[src/rtl/multicycle_control.sv]
// Multicycle MIPS control sequencer: steps each instruction through fetch/decode/execute/memory/writeback.
// Optional macro MC_CTRL_TRAP_EN: illegal opcodes lock the sequencer in TRAP and raise o_illegal.
module multicycle_control #(
    parameter int WAIT_MEM = 1,
    parameter int STATE_W  = 4
) (
    input  logic               i_clk,
    input  logic               i_rst,
    input  logic [5:0]         i_instrCode,
    input  logic               i_memReady,
    output logic               o_pcWrite,
    output logic               o_branch,
    output logic               o_branchNe,
    output logic               o_iorD,
    output logic               o_memRead,
    output logic               o_memWrite,
    output logic               o_irWrite,
    output logic               o_memToReg,
    output logic               o_regDst,
    output logic               o_regWrite,
    output logic               o_aluSrcA,
    output logic [1:0]         o_aluSrcB,
    output logic [1:0]         o_aluOp,
    output logic               o_extOp,
    output logic [1:0]         o_pcSource,
    output logic               o_instrDone,
`ifdef MC_CTRL_TRAP_EN
    output logic               o_illegal,
`endif
    output logic [STATE_W-1:0] o_state
);

    localparam logic [3:0] S_IDLE      = 4'd0;
    localparam logic [3:0] S_FETCH     = 4'd1;
    localparam logic [3:0] S_DECODE    = 4'd2;
    localparam logic [3:0] S_MEM_ADDR  = 4'd3;
    localparam logic [3:0] S_MEM_READ  = 4'd4;
    localparam logic [3:0] S_MEM_WB    = 4'd5;
    localparam logic [3:0] S_MEM_WRITE = 4'd6;
    localparam logic [3:0] S_EXECUTE   = 4'd7;
    localparam logic [3:0] S_ALU_WB    = 4'd8;
    localparam logic [3:0] S_ADDI_EXEC = 4'd9;
    localparam logic [3:0] S_ADDI_WB   = 4'd10;
    localparam logic [3:0] S_BRANCH    = 4'd11;
    localparam logic [3:0] S_JUMP      = 4'd12;
    localparam logic [3:0] S_TRAP      = 4'd13;

    localparam logic [5:0] OP_RTYPE = 6'h00;
    localparam logic [5:0] OP_J     = 6'h02;
    localparam logic [5:0] OP_BEQ   = 6'h04;
    localparam logic [5:0] OP_BNE   = 6'h05;
    localparam logic [5:0] OP_ADDI  = 6'h08;
    localparam logic [5:0] OP_ADDIU = 6'h09;
    localparam logic [5:0] OP_LW    = 6'h23;
    localparam logic [5:0] OP_SW    = 6'h2B;

    logic [3:0] state_reg;
    logic [3:0] state_next;
    logic [5:0] opcode_reg;
    logic       mem_done;
    logic       illegal_op;

    // With WAIT_MEM = 0 every memory access is treated as completing immediately.
    assign mem_done = (WAIT_MEM == 0) ? 1'b1 : i_memReady;

    always_comb begin
        illegal_op = 1'b1;
        case (i_instrCode)
            OP_RTYPE, OP_J, OP_BEQ, OP_BNE,
            OP_ADDI, OP_ADDIU, OP_LW, OP_SW: illegal_op = 1'b0;
            default:                        illegal_op = 1'b1;
        endcase
    end

    always_ff @(posedge i_clk or posedge i_rst) begin
        if (i_rst) begin
            state_reg  <= S_IDLE;
            opcode_reg <= 6'h00;
        end else begin
            state_reg <= state_next;
            if (state_reg == S_DECODE) begin
                opcode_reg <= i_instrCode;
            end
        end
    end

    always_comb begin
        state_next = S_FETCH;
        case (state_reg)
            S_IDLE:      state_next = S_FETCH;
            S_FETCH:     state_next = mem_done ? S_DECODE : S_FETCH;
            S_DECODE: begin
                case (i_instrCode)
                    OP_RTYPE:          state_next = S_EXECUTE;
                    OP_ADDI, OP_ADDIU: state_next = S_ADDI_EXEC;
                    OP_LW, OP_SW:      state_next = S_MEM_ADDR;
                    OP_BEQ, OP_BNE:    state_next = S_BRANCH;
                    OP_J:              state_next = S_JUMP;
`ifdef MC_CTRL_TRAP_EN
                    default:           state_next = S_TRAP;
`else
                    default:           state_next = S_FETCH;
`endif
                endcase
            end
            S_MEM_ADDR:  state_next = (opcode_reg == OP_LW) ? S_MEM_READ : S_MEM_WRITE;
            S_MEM_READ:  state_next = mem_done ? S_MEM_WB : S_MEM_READ;
            S_MEM_WB:    state_next = S_FETCH;
            S_MEM_WRITE: state_next = mem_done ? S_FETCH : S_MEM_WRITE;
            S_EXECUTE:   state_next = S_ALU_WB;
            S_ALU_WB:    state_next = S_FETCH;
            S_ADDI_EXEC: state_next = S_ADDI_WB;
            S_ADDI_WB:   state_next = S_FETCH;
            S_BRANCH:    state_next = S_FETCH;
            S_JUMP:      state_next = S_FETCH;
`ifdef MC_CTRL_TRAP_EN
            S_TRAP:      state_next = S_TRAP;
`endif
            default:     state_next = S_FETCH;
        endcase
    end

    always_comb begin
        o_pcWrite   = 1'b0;
        o_branch    = 1'b0;
        o_branchNe  = 1'b0;
        o_iorD      = 1'b0;
        o_memRead   = 1'b0;
        o_memWrite  = 1'b0;
        o_irWrite   = 1'b0;
        o_memToReg  = 1'b0;
        o_regDst    = 1'b0;
        o_regWrite  = 1'b0;
        o_aluSrcA   = 1'b0;
        o_aluSrcB   = 2'b00;
        o_aluOp     = 2'b00;
        o_extOp     = 1'b0;
        o_pcSource  = 2'b00;
        o_instrDone = 1'b0;
        case (state_reg)
            S_FETCH: begin
                o_memRead = 1'b1;
                o_aluSrcB = 2'b01;
                o_irWrite = mem_done;
                o_pcWrite = mem_done;
            end
            S_DECODE: begin
                o_aluSrcB = 2'b11;
                o_extOp   = 1'b1;
`ifndef MC_CTRL_TRAP_EN
                // Illegal opcode retires here as a NOP.
                o_instrDone = illegal_op;
`endif
            end
            S_MEM_ADDR: begin
                o_aluSrcA = 1'b1;
                o_aluSrcB = 2'b10;
                o_extOp   = 1'b1;
            end
            S_MEM_READ: begin
                o_memRead = 1'b1;
                o_iorD    = 1'b1;
            end
            S_MEM_WB: begin
                o_regWrite  = 1'b1;
                o_memToReg  = 1'b1;
                o_instrDone = 1'b1;
            end
            S_MEM_WRITE: begin
                o_memWrite  = 1'b1;
                o_iorD      = 1'b1;
                o_instrDone = mem_done;
            end
            S_EXECUTE: begin
                o_aluSrcA = 1'b1;
                o_aluOp   = 2'b10;
            end
            S_ALU_WB: begin
                o_regWrite  = 1'b1;
                o_regDst    = 1'b1;
                o_instrDone = 1'b1;
            end
            S_ADDI_EXEC: begin
                o_aluSrcA = 1'b1;
                o_aluSrcB = 2'b10;
                o_extOp   = 1'b1;
            end
            S_ADDI_WB: begin
                o_regWrite  = 1'b1;
                o_instrDone = 1'b1;
            end
            S_BRANCH: begin
                o_aluSrcA   = 1'b1;
                o_aluOp     = 2'b01;
                o_pcSource  = 2'b01;
                o_branch    = (opcode_reg == OP_BEQ);
                o_branchNe  = (opcode_reg == OP_BNE);
                o_instrDone = 1'b1;
            end
            S_JUMP: begin
                o_pcSource  = 2'b10;
                o_pcWrite   = 1'b1;
                o_instrDone = 1'b1;
            end
            default: ;
        endcase
    end

`ifdef MC_CTRL_TRAP_EN
    assign o_illegal = (state_reg == S_TRAP);
`else
    logic unused_illegal;
    assign unused_illegal = illegal_op;
`endif

    assign o_state = STATE_W'(state_reg);

endmodule

[config.mk]
export PLATFORM = ihp-sg13g2
export DESIGN_NAME = multicycle_control
export DESIGN_NICKNAME = d
export VERILOG_FILES = /design/src/rtl/multicycle_control.sv
export SDC_FILE = /design/constraint.sdc
export NUM_CORES = 1
export LEC_CHECK = 0
export BUFFER_PORTS_ARGS = -buffer_cell sg13g2_buf_2
export CORE_AREA = 18 18 81 84
export CTS_CLUSTER_DIAMETER = 40
export CTS_CLUSTER_SIZE = 8
export DETAILED_ROUTE_END_ITERATION = 6
export DIE_AREA = 0 0 99 102
export PLACE_DENSITY = 0.66
export SYNTH_ARGS = -nofsm -noshare
export SYNTH_HDL_FRONTEND = slang
export SYNTH_SLANG_ARGS = --single-unit
[constraint.sdc]
create_clock -name i_clk -period 1.2 [get_ports i_clk]
set_clock_uncertainty 0.2 [all_clocks]
set_input_delay 0.24 -clock i_clk [delete_from_list [all_inputs] [get_ports i_clk]]
set_output_delay 0.24 -clock i_clk [all_outputs]
set_load 0.02 [all_outputs]
== Yosys cells after proc, flatten, opt, wreduce, memory -nomap -nowiden ==
Cells that the tools add are included.

* Bits in registers: 10
* Output and inout bits: 23
* Logic and storage cells: 59

* Equality and inequality tests: 22
* Mux-type cells: 23
* Reductions and logical operators: 12

{| class="wikitable"
|+ Operators by type and width
! cell !! number
|-
| $pmux 4 s7 || 1
|-
| $eq 6x3->1 const B || 4
|-
| $eq 4x4->1 const B || 5
|-
| $pmux 4 s5 || 1
|-
| $eq 6x6->1 const B || 3
|-
| $eq 4x3->1 const B || 4
|-
| $mux 1 || 13
|-
| $eq 6x4->1 const B || 2
|-
| $reduce_or 2->1 || 6
|-
| $eq 4x2->1 const B || 2
|-
| $pmux 2 s2 || 2
|-
| $reduce_or 8->1 || 1
|-
| $eq 6x2->1 const B || 1
|-
| $logic_not 6->1 || 1
|-
| $pmux 2 s3 || 1
|-
| $reduce_or 3->1 || 2
|-
| $reduce_or 5->1 || 1
|-
| $eq 4x1->1 const B || 1
|-
| $mux 2 || 2
|-
| $reduce_or 4->1 || 1
|-
| $mux 3 || 1
|-
| $pmux 1 s3 || 1
|-
| $pmux 1 s2 || 1
|}

== Longest topological paths before layout ==
Gate-level depths: netlist of run 1.

* Depth after elaboration: 4
* Mapped depth: 6

== Least setup slack after synthesis of run 1 ==
Ideal clock, no wire load.

* Path kind: flip-flop to output port
* Start point: register state_reg[1] (netlist: o_state[1])
* End point: output o_instrDone
* Arrival: 1.007 ns
* Data required time: 0.760 ns
* Slack: -0.247 ns
* Stages on the path, launching flop included: 6
* Buffers on the path: 1
* Cells stage by stage: dfrbpq_1 buf_16 nand2b_2 nor3_2 o21ai_1 o21ai_1

* Cells in the longest elaborated chain, start to end: 3
* Elaborated cells between the ends (all ways): 9
* Classes of those cells: eq/ne (7); mux (1); reduce/logical (1)

{| class="wikitable"
|+ Ends and longest elaborated chain
! item !! line !! source
|-
| start, declared || 57 || <nowiki>logic [3:0] state_reg;</nowiki>
|-
| start signal, assigned || 80 || <nowiki>state_reg <= state_next;</nowiki>
|-
| $eq 4x4->1 / $eq 4x3->1 (equally long branches) || 140 || <nowiki>case (state_reg)</nowiki>
|-
| $reduce_or 5->1 (no source line) || - ||
|-
| $pmux 1 s3 * || 140 ||
|-
| end, declared || 26 || <nowiki>output logic o_instrDone,</nowiki>
|}

Mark *: on every way between the ends. The rest lies on a longest branch, timed or not.

== Final worst setup path of run 1 ==
* Start point: register state_reg[0] (netlist: o_state[0])
* End point: output o_regWrite

* Cells in the longest elaborated chain, start to end: 3
* Elaborated cells between the ends (all ways): 5
* Classes of those cells: eq/ne (3); mux (1); reduce/logical (1)

{| class="wikitable"
|+ Ends and longest elaborated chain
! item !! line !! source
|-
| $eq 4x4->1 / $eq 4x3->1 (equally long branches) || 140 ||
|-
| $reduce_or 3->1 (no source line) * || - ||
|-
| $mux 1 * || 140 ||
|-
| end, declared || 20 || <nowiki>output logic o_regWrite,</nowiki>
|}

Marked as above.

==> flow_summary.toml, run 1 <==
[logic_synthesis]
synth_cell_type_count = 26
yosys_register_bits = 10
yosys_warnings = 1
ys_seq_area_share_pct = 34.8
synth_cells = 101
avgSynthCellArea_um2 = 13.9
synth_nets = 110
syn_area_um2 = 1410

[route]
drc = 0
routedLengthmetal2_um = 2700
post_drt_wl_per_cell_um = 23.2
drt_pre_antenna_iters = 4
wl_metal3_um = 1450
final_antenna_net_count = 0
vias_per_cell = 5.48
route.metal4.wl_um = 196
routed_wl_um = 4350
drt_iter0_markers = 63
vias = 1031

[floorplan]
rows = 17
core_um2 = 4010
start_util_pct = 35.1
n_tap_cell = 0
io_pins = 32
die_area_um2 = 10100
die_x_um = 99
die-height_um = 102

[clocking]
clock_latency_ns = 0.16
cts_buffers = 3
ctsRootBufferMaster = "buf_2"
cts_tree = "built"
cts_buffer_depth = 2
htree_levels = 1
clock-sinks = 10
path_clk_slew_ns = 0.06

[worst_setup_path]
critPathLaunch = "o_state[0]"
rr_startpoint = "o_state[2]"
start_kind = "flip-flop"
crit_family = "simple AND/OR/NAND/NOR gates"
r2r_slack_ns = 0.01
timing_worst_setup_path_type = "reg -> out"
arrival_ns = 1.01
cp.depth = 6
crit_chain = "buf_1 -> nor2b_2 -> buf_1 -> and2_2 -> or2_1 -> buf_8"
cp_max_fo = 5
cpMostUsedCell = "buf_1"
endpoint = "o_regWrite"
critPathCaptureType = "output pin"
max_stage_delay_ns = 0.22
cp_slowest_cell = "dfrbpq_2"
crit_buf_inv = 3
worst_r2r_path_depth = 8
timing.rr.end = "o_state[1]"
required_ns = 0.76

[timing]
max_freq_ghz = 0.690
finalCritPeriodShare_pct = 121
worst_pin_slew_ns = 0.148
finalMaxSlewViolations = 0
setup_ws_ns = -0.250
drv_fanout = 0
finalCriticalPeriod_ns = 1.45
hold_viol_final = 0
rsz0062_at_grt = "true"
maxSlewHeadroom_pct = 94.1
setup_viol = 19

[worst_hold_path]
min_path_type = "in -> async"

[power_and_ir_drop]
peakVddDrop_v = 0.00487
leakage_nw = 120
powerDensity_nw_per_um2 = 1040

[placement]
post-place-ws_ns = -0.195
place_congestion = 0.472
io_buffers = 31
place_area_um2 = 1950
hpwl_um = 2820

[global_route]
grt_pass1_wl_um = 5960
track_usage_pct = 5.17
grt-ovfl-total = 0
first_global_vias = 997
grt_max_degree = 9
antenna_found_initial = 0

[cells_and_area]
ff_latch_area_um2 = 497
fin_area_um2 = 2540
multi_input_area_um2 = 898
largest_register_ffs = 6
area_growth_pct = 80.3
antenna_cells = 0
nNetsFinal = 198
drive_gt1_share_pct = 46.8
n_fill_cell = 196

[job]
cap_violations = 0

[run_status]
status = "complete, but fails checks"
violations = "negative setup slack"
==> cells in the final DEF, fill, tap and decap left out, drive strengths merged, types with 2 or more instances in the layout <==
cell,synthesis,routed
nor2b,5,5
buf,6,93
nand2b,3,3
o21ai,8,8
nand2,6,6
nor2,11,11
and2,5,5
or4,2,2
or2,3,3
a21oi,6,6
a22oi,3,3
nor3,12,12
dfrbpq,10,10
nor4,2,2
inv,8,8
mux2,6,6
==> cells by family after synthesis <==
family / after synthesis / synth area share (%)
muxes: 6 / 7.73
buffers and inverters: 14 / 9.54
xor gates and xnor gates: 2 / 2.06
AOI/OAI and AO/OA: 18 / 12.2
and+or+nand+nor: 51 / 33.6
DFF: 10 / 34.8
==> metrics by stage <==
stage	hold slack (ns)	TNS, ns	total power, mW	cells	util (%)
after floorplan	0.0905	-0.941	1.47	101	-
after global placement	0.126	-0.219	1.85	168	48.6
after detailed placement	0.125	-0.346	1.86	168	48.6
after CTS	0.100	-1.54	2.33	177	57.1
after global routing	0.0954	-3.64	2.79	188	63.3
final	0.106	-2.57	2.64	188	63.3
==> metal layers <==
layer   part of all wire (%)  GRT usage, %  up-vias
Metal1                     -             -      531
Metal2                    62          14.5      465
Metal3                    33          6.99       35
Metal4                   4.5             0        0
Metal5                     0             0        -
==> power breakdown <==
group          switching, mW  internal (mW)  total [mW]
registers             0.0959          0.675       0.770
clock network         0.0733         0.0591       0.133
logic                  0.785          0.952        1.74
total                  0.954           1.69        2.64
==> how the worst min path moves through the flow <==
| stage | startpoint | end | slack, ns | depth (start not counted) |
|---|---|---|---|---|
| final | i_rst | opcode_reg[0] | 0.11 | 2 |
| after global routing | i_rst | opcode_reg[0] | 0.1 | 2 |
| after CTS | i_rst | opcode_reg[0] | 0.10 | 2 |
| after detailed placement | opcode_reg[5] | opcode_reg[5] | 0.12 | 1 |
| after global placement | opcode_reg[5] | opcode_reg[5] | 0.13 | 1 |
| after floorplan | opcode_reg[2] | opcode_reg[2] | 0.09 | 2 |
==> repair_timing <==
action / 4_1_cts / 5_1_grt
setup buffers: 5 / 13
setup endpoints to repair: 18 / 24
resized for setup: 41 / 20
pin swaps: 6 / 12
hold buffers: 0 / 0
cloned: 0 / 0
==> synth_stat cells <==
library cell / number / area, µm²
and4_1: 1 / 14.5
inv_2: 1 / 7.26
inv_1: 7 / 38.1
or4_1: 2 / 29.0
nor2b_1: 5 / 45.4
and2_1: 5 / 45.4
a22oi_1: 3 / 32.5
a21o_1: 1 / 12.7
buf_1: 4 / 29.0
nor2_1: 11 / 79.8
nor4_1: 2 / 21.8
a21oi_1: 6 / 54.4
xor2_1: 1 / 14.5
o21ai_1: 8 / 72.6
nand2_1: 6 / 43.5
xnor2_1: 1 / 14.5
dfrbpq_1: 10 / 490
buf_4: 1 / 14.5
mux2_1: 6 / 109
nor3_1: 10 / 90.7
nand2b_1: 2 / 18.1
nor3_2: 2 / 32.7
or2_1: 3 / 27.2
buf_16: 1 / 45.4
nand4_1: 1 / 10.9
nand2b_2: 1 / 14.5
==> area by class of cell <==
cell class                      count  area share [%]
Timing Repair Buffer               89            41.3
Multi-Input combinational cell     77            35.4
Sequential cell                    10            19.6
Inverter                            8            2.36
Clock buffer                        4            1.36
(Power assumes the default switching activity.)
==> run 2, diff against run 1 <==
Settings changed: REMOVE_ABC_BUFFERS from default to 1.
==> run 2 against run 1 <==
  * The flow still finishes with violations (negative setup slack)
  * Core utilization decreased by 5.8 points
  * Count of clock-buffer cells in the layout decreased by 1
  * Combinational power decreased by 16%
  * Global-route usage increased by 0.063 points
  * Critical path depth decreased by 1
  * Hold slack improved by 0.0063 ns
  * Sequential share of layout area increased by 2.0 points
  * Cell count decreased by 3.2%
  * Sequential power decreased by 2%
  * Clock power decreased by 15%
  * Non-clock buffer count decreased by 5
  * Largest cell class is now multi-input combinational cells
  * Highest routed layer unchanged
==> flow_summary.toml, run 2 (same netlist as run 1, synthesis figures left out) <==
[run_status]
status = "complete, but fails checks"
violations = "negative setup slack"

[worst_setup_path]
critPathCaptureType = "output pin"
required_ns = 0.76
arrival_ns = 0.92
cp_max_fo = 7
start_kind = "flip-flop"
timing_worst_setup_path_type = "reg -> out"

[route]
drt_iter0_markers = 38
drc = 0
drt_pre_antenna_iters = 4
final_antenna_net_count = 0
vias_per_cell = 5.38
vias = 979
routed_wl_um = 3850
post_drt_wl_per_cell_um = 21.1

[timing]
worst_pin_slew_ns = 0.164
drv_fanout = 0
finalMaxSlewViolations = 0
setup_viol = 19
finalCriticalPeriod_ns = 1.36
hold_viol_final = 0
setup_ws_ns = -0.157
fin_tns_setup_ns = -1.66
fin_hold_ws_ns = 0.113
rsz0062_at_grt = "true"
max_freq_ghz = 0.737
finalCritPeriodShare_pct = 113
maxSlewHeadroom_pct = 93.5

[clocking]
htree_levels = 1
cts_tree = "built"
clock_latency_ns = 0.16
clock-sinks = 10
path_clk_slew_ns = 0.06
cts-hold-fix-buffers = 0
cts_buffers = 3
ctsRootBufferMaster = "buf_2"
cts_buffer_depth = 2

[power_and_ir_drop]
powerDensity_nw_per_um2 = 1010
leakage_nw = 126
p_total_mw = 2.34
peakVddDrop_v = 0.00747

[floorplan]
n_tap_cell = 0
die-height_um = 102
io_pins = 32
core_um2 = 4010
start_util_pct = 35.1
die_area_um2 = 10100
rows = 17
die_x_um = 99

[placement]
dp.cells = 170
io_buffers = 31
hpwl_um = 2950
place_congestion = 0.441
place_area_um2 = 1940
post-place-ws_ns = -0.181

[cells_and_area]
final_cell_mix = "buf_2, buf_1, buf_8"
drive_gt1_share_pct = 43.4
finalNonFillerCells = 182
antenna_cells = 0
fin_area_um2 = 2300
largest_register_ffs = 6
fin_util_pct = 57.5
nNetsFinal = 193
area_growth_pct = 63.7

[job]
cap_violations = 0

[global_route]
antenna_found_initial = 0
first_global_vias = 989
grt_max_degree = 9
track_usage_pct = 5.24
grt_pass1_wl_um = 5960
grt-ovfl-total = 0

[worst_hold_path]
min_path_type = "in -> async"
[run 2: timing repair]
item,in CTS,in global routing
pin swaps,5,2
gates resized for setup,32,19
setup buffers,6,5
endpoints found under the setup margin,19,19
[run 2: critical path, stage by stage, from the launching register on]
cell and delay (ns):
dfrbpq_2 0.24, buf_2 0.10, nand2_2 0.06, nor4_2 0.13
nor2b_1 0.13, buf_2 0.11
[run 2: routing by layer]
metal / share of wire (%) / vias up / routed length [µm] / global-route usage [%]
Metal1: - / 514 / - / -
Metal2: 64 / 445 / 2470 / 15.4
Metal3: 33 / 20 / 1290 / 6.50
Metal4: 2.2 / 0 / 86 / 0
Metal5: 0 / - / 0 / 0
[run 2: final cells by class]
cell class	count	area (µm²)
clock buffers	3	27.2
fillers	225	1710
repair buffers	84	856
multi-input cells	77	871
inverters	8	52.6
flip-flops and latches	10	497
[run 2: report_power, final]
part           internal (mW)  total (mW)  switching, mW
clock network         0.0496       0.113         0.0637
logic                  0.752        1.47          0.715
registers              0.675       0.758         0.0824
total                   1.48        2.34          0.861
[run 2: final timing paths]
kind,startpoint,end,slack (ns),cells past startpoint
setup / recovery,o_state[3],o_branch,-0.16,5
hold / removal,i_rst,opcode_reg[1],0.11,2
setup reg to reg,opcode_reg[2],o_state[1],0.05,7
hold reg to reg,opcode_reg[5],opcode_reg[5],0.16,1
max in group asynchronous,i_rst,opcode_reg[4],0.50,3
min in group i_clk,i_instrCode[2],opcode_reg[2],0.15,4
==> run 3, diff against run 2 <==
Settings changed: CTS_BUF_LIST from default to sg13g2_buf_4 sg13g2_buf_8, CTS_CLUSTER_SIZE 8 to 4.
==> run 3 against run 2 <==
  * The flow still finishes with violations (negative setup slack)
  * Worst setup slack worse by 0.010 ns
  * Sequential cell count unchanged
  * Hold slack worse by 0.0080 ns
  * Die area unchanged
  * Fmax down 0.73%
  * Non-clock buffer count up 4
  * Cell count up 2.2%
  * Wire length up 1.3%
  * Critical endpoint unchanged
  * Highest routed layer unchanged
==> flow_summary.toml, run 3 (same netlist as run 1, synthesis figures left out) <==
[route]
drt_iter0_markers = 42
post_drt_wl_per_cell_um = 20.9
drc = 0
vias_per_cell = 5.44
vias = 1011
final_antenna_net_count = 0
drt_pre_antenna_iters = 4
routed_wl_um = 3900

[clocking]
clock_latency_ns = 0.17
cts_buffers = 3
cts-hold-fix-buffers = 0
htree_levels = 1
cts_tree = "built"
clock-sinks = 10
cts_buffer_depth = 2
path_clk_slew_ns = 0.04
ctsRootBufferMaster = "buf_4"

[worst_setup_path]
timing.rr.end = "o_state[1]"
critPathCaptureType = "output pin"
start_kind = "flip-flop"
arrival_ns = 0.93
endpoint = "o_branch"
timing_worst_setup_path_type = "reg -> out"
rr_startpoint = "opcode_reg[2]"
required_ns = 0.76
cp_max_fo = 7
worst_r2r_path_depth = 7
critPathLaunch = "o_state[3]"
r2r_slack_ns = 0.06

[timing]
drv_fanout = 0
hold_viol_final = 0
maxSlewHeadroom_pct = 93.4
finalCriticalPeriod_ns = 1.37
setup_viol = 20
fin_tns_setup_ns = -1.75
setup_ws_ns = -0.167
finalMaxSlewViolations = 0
finalCritPeriodShare_pct = 114
rsz0062_at_grt = "true"
worst_pin_slew_ns = 0.166
max_freq_ghz = 0.731

[cells_and_area]
multi_input_area_um2 = 867
final_common_cell = "buf_1"
fin_area_um2 = 2370
area_growth_pct = 68.3
drive_gt1_share_pct = 41.9
nNetsFinal = 197
n_fill_cell = 224
final_cell_mix = "buf_1, buf_2, buf_8"
largest_register_ffs = 6
antenna_cells = 0
ff_latch_area_um2 = 497

[placement]
hpwl_um = 2950
place_congestion = 0.441
place_area_um2 = 1940
io_buffers = 31

[job]
cap_violations = 0

[global_route]
grt_pass1_wl_um = 6000
first_global_vias = 1004
grt-ovfl-total = 0
antenna_found_initial = 0
track_usage_pct = 5.25
grt_max_degree = 9

[run_status]
violations = "negative setup slack"
status = "complete, but fails checks"

[power_and_ir_drop]
peakVddDrop_v = 0.00594
powerDensity_nw_per_um2 = 1020
leakage_nw = 122

[floorplan]
rows = 17
core_um2 = 4010
n_tap_cell = 0
die-height_um = 102
io_pins = 32
die_x_um = 99
die_area_um2 = 10100
start_util_pct = 35.1

[worst_hold_path]
min_path_type = "in -> async"
## run 3: cell count changes in the layout (fill, tap and decap cells not counted), sizes merged
| cell | before | now |
|---|---|---|
| buf | 87 | 91 |
## run 3: stage by stage
| stage | total power [mW] | cells | worst slack, ns | utilization [%] | hold slack (ns) |
|---|---|---|---|---|---|
| 2_1_floorplan | 1.35 | 95 | -0.265 | - | 0.0905 |
| 3_5_place_dp | 1.88 | 170 | -0.181 | 48.5 | 0.142 |
| 4_1_cts | 2.30 | 179 | -0.165 | 55.5 | 0.105 |
| 6_report | 2.42 | 186 | -0.167 | 59.1 | 0.105 |
| 3_3_place_gp | 1.86 | 170 | -0.148 | 48.5 | 0.128 |
| 5_1_grt | 2.56 | 186 | -0.253 | 59.1 | 0.111 |
## run 3: how the worst min path moves through the flow
| stage | endpoint | slack (ns) | cells after the start |
|---|---|---|---|
| 6_report | opcode_reg[1] | 0.10 | 2 |
| 3_3_place_gp | opcode_reg[5] | 0.13 | 1 |
| 2_1_floorplan | opcode_reg[2] | 0.09 | 2 |
| 5_1_grt | opcode_reg[1] | 0.11 | 2 |
| 3_5_place_dp | opcode_reg[5] | 0.14 | 1 |
| 4_1_cts | opcode_reg[1] | 0.10 | 2 |
## run 3: final cells by class
class,count,area share (%)
repair buffers,88,38.4
clock buffers,3,1.84
flip-flops and latches,10,21.0
inverters,8,2.14
multi-input cells,77,36.6
## run 3: where the power goes
part,switching (mW),internal [mW]
combinational,0.716,0.782
sequential,0.0836,0.678
clock,0.0676,0.0916
## run 3: metal layers
metal,part of all wire (%),vias up,routed length [µm],global-route usage [%]
Metal1,-,526,-,-
Metal2,62,442,2430,15.4
Metal3,32,43,1240,6.50
Metal4,5.7,0,223,0
Metal5,0,-,0,0
## run 3: what timing repair did
item                                    CTS  global route
setup buffers                             6             9
gates resized for setup                  32            20
endpoints found under the setup margin   19            19
pin swaps                                 5             1
## run 3: critical path, stage by stage, from the launching register on
cell,delay [ns]
dfrbpq_2,0.23
buf_2,0.10
nand2_2,0.07
nor4_2,0.13
nor2b_1,0.13
buf_2,0.11
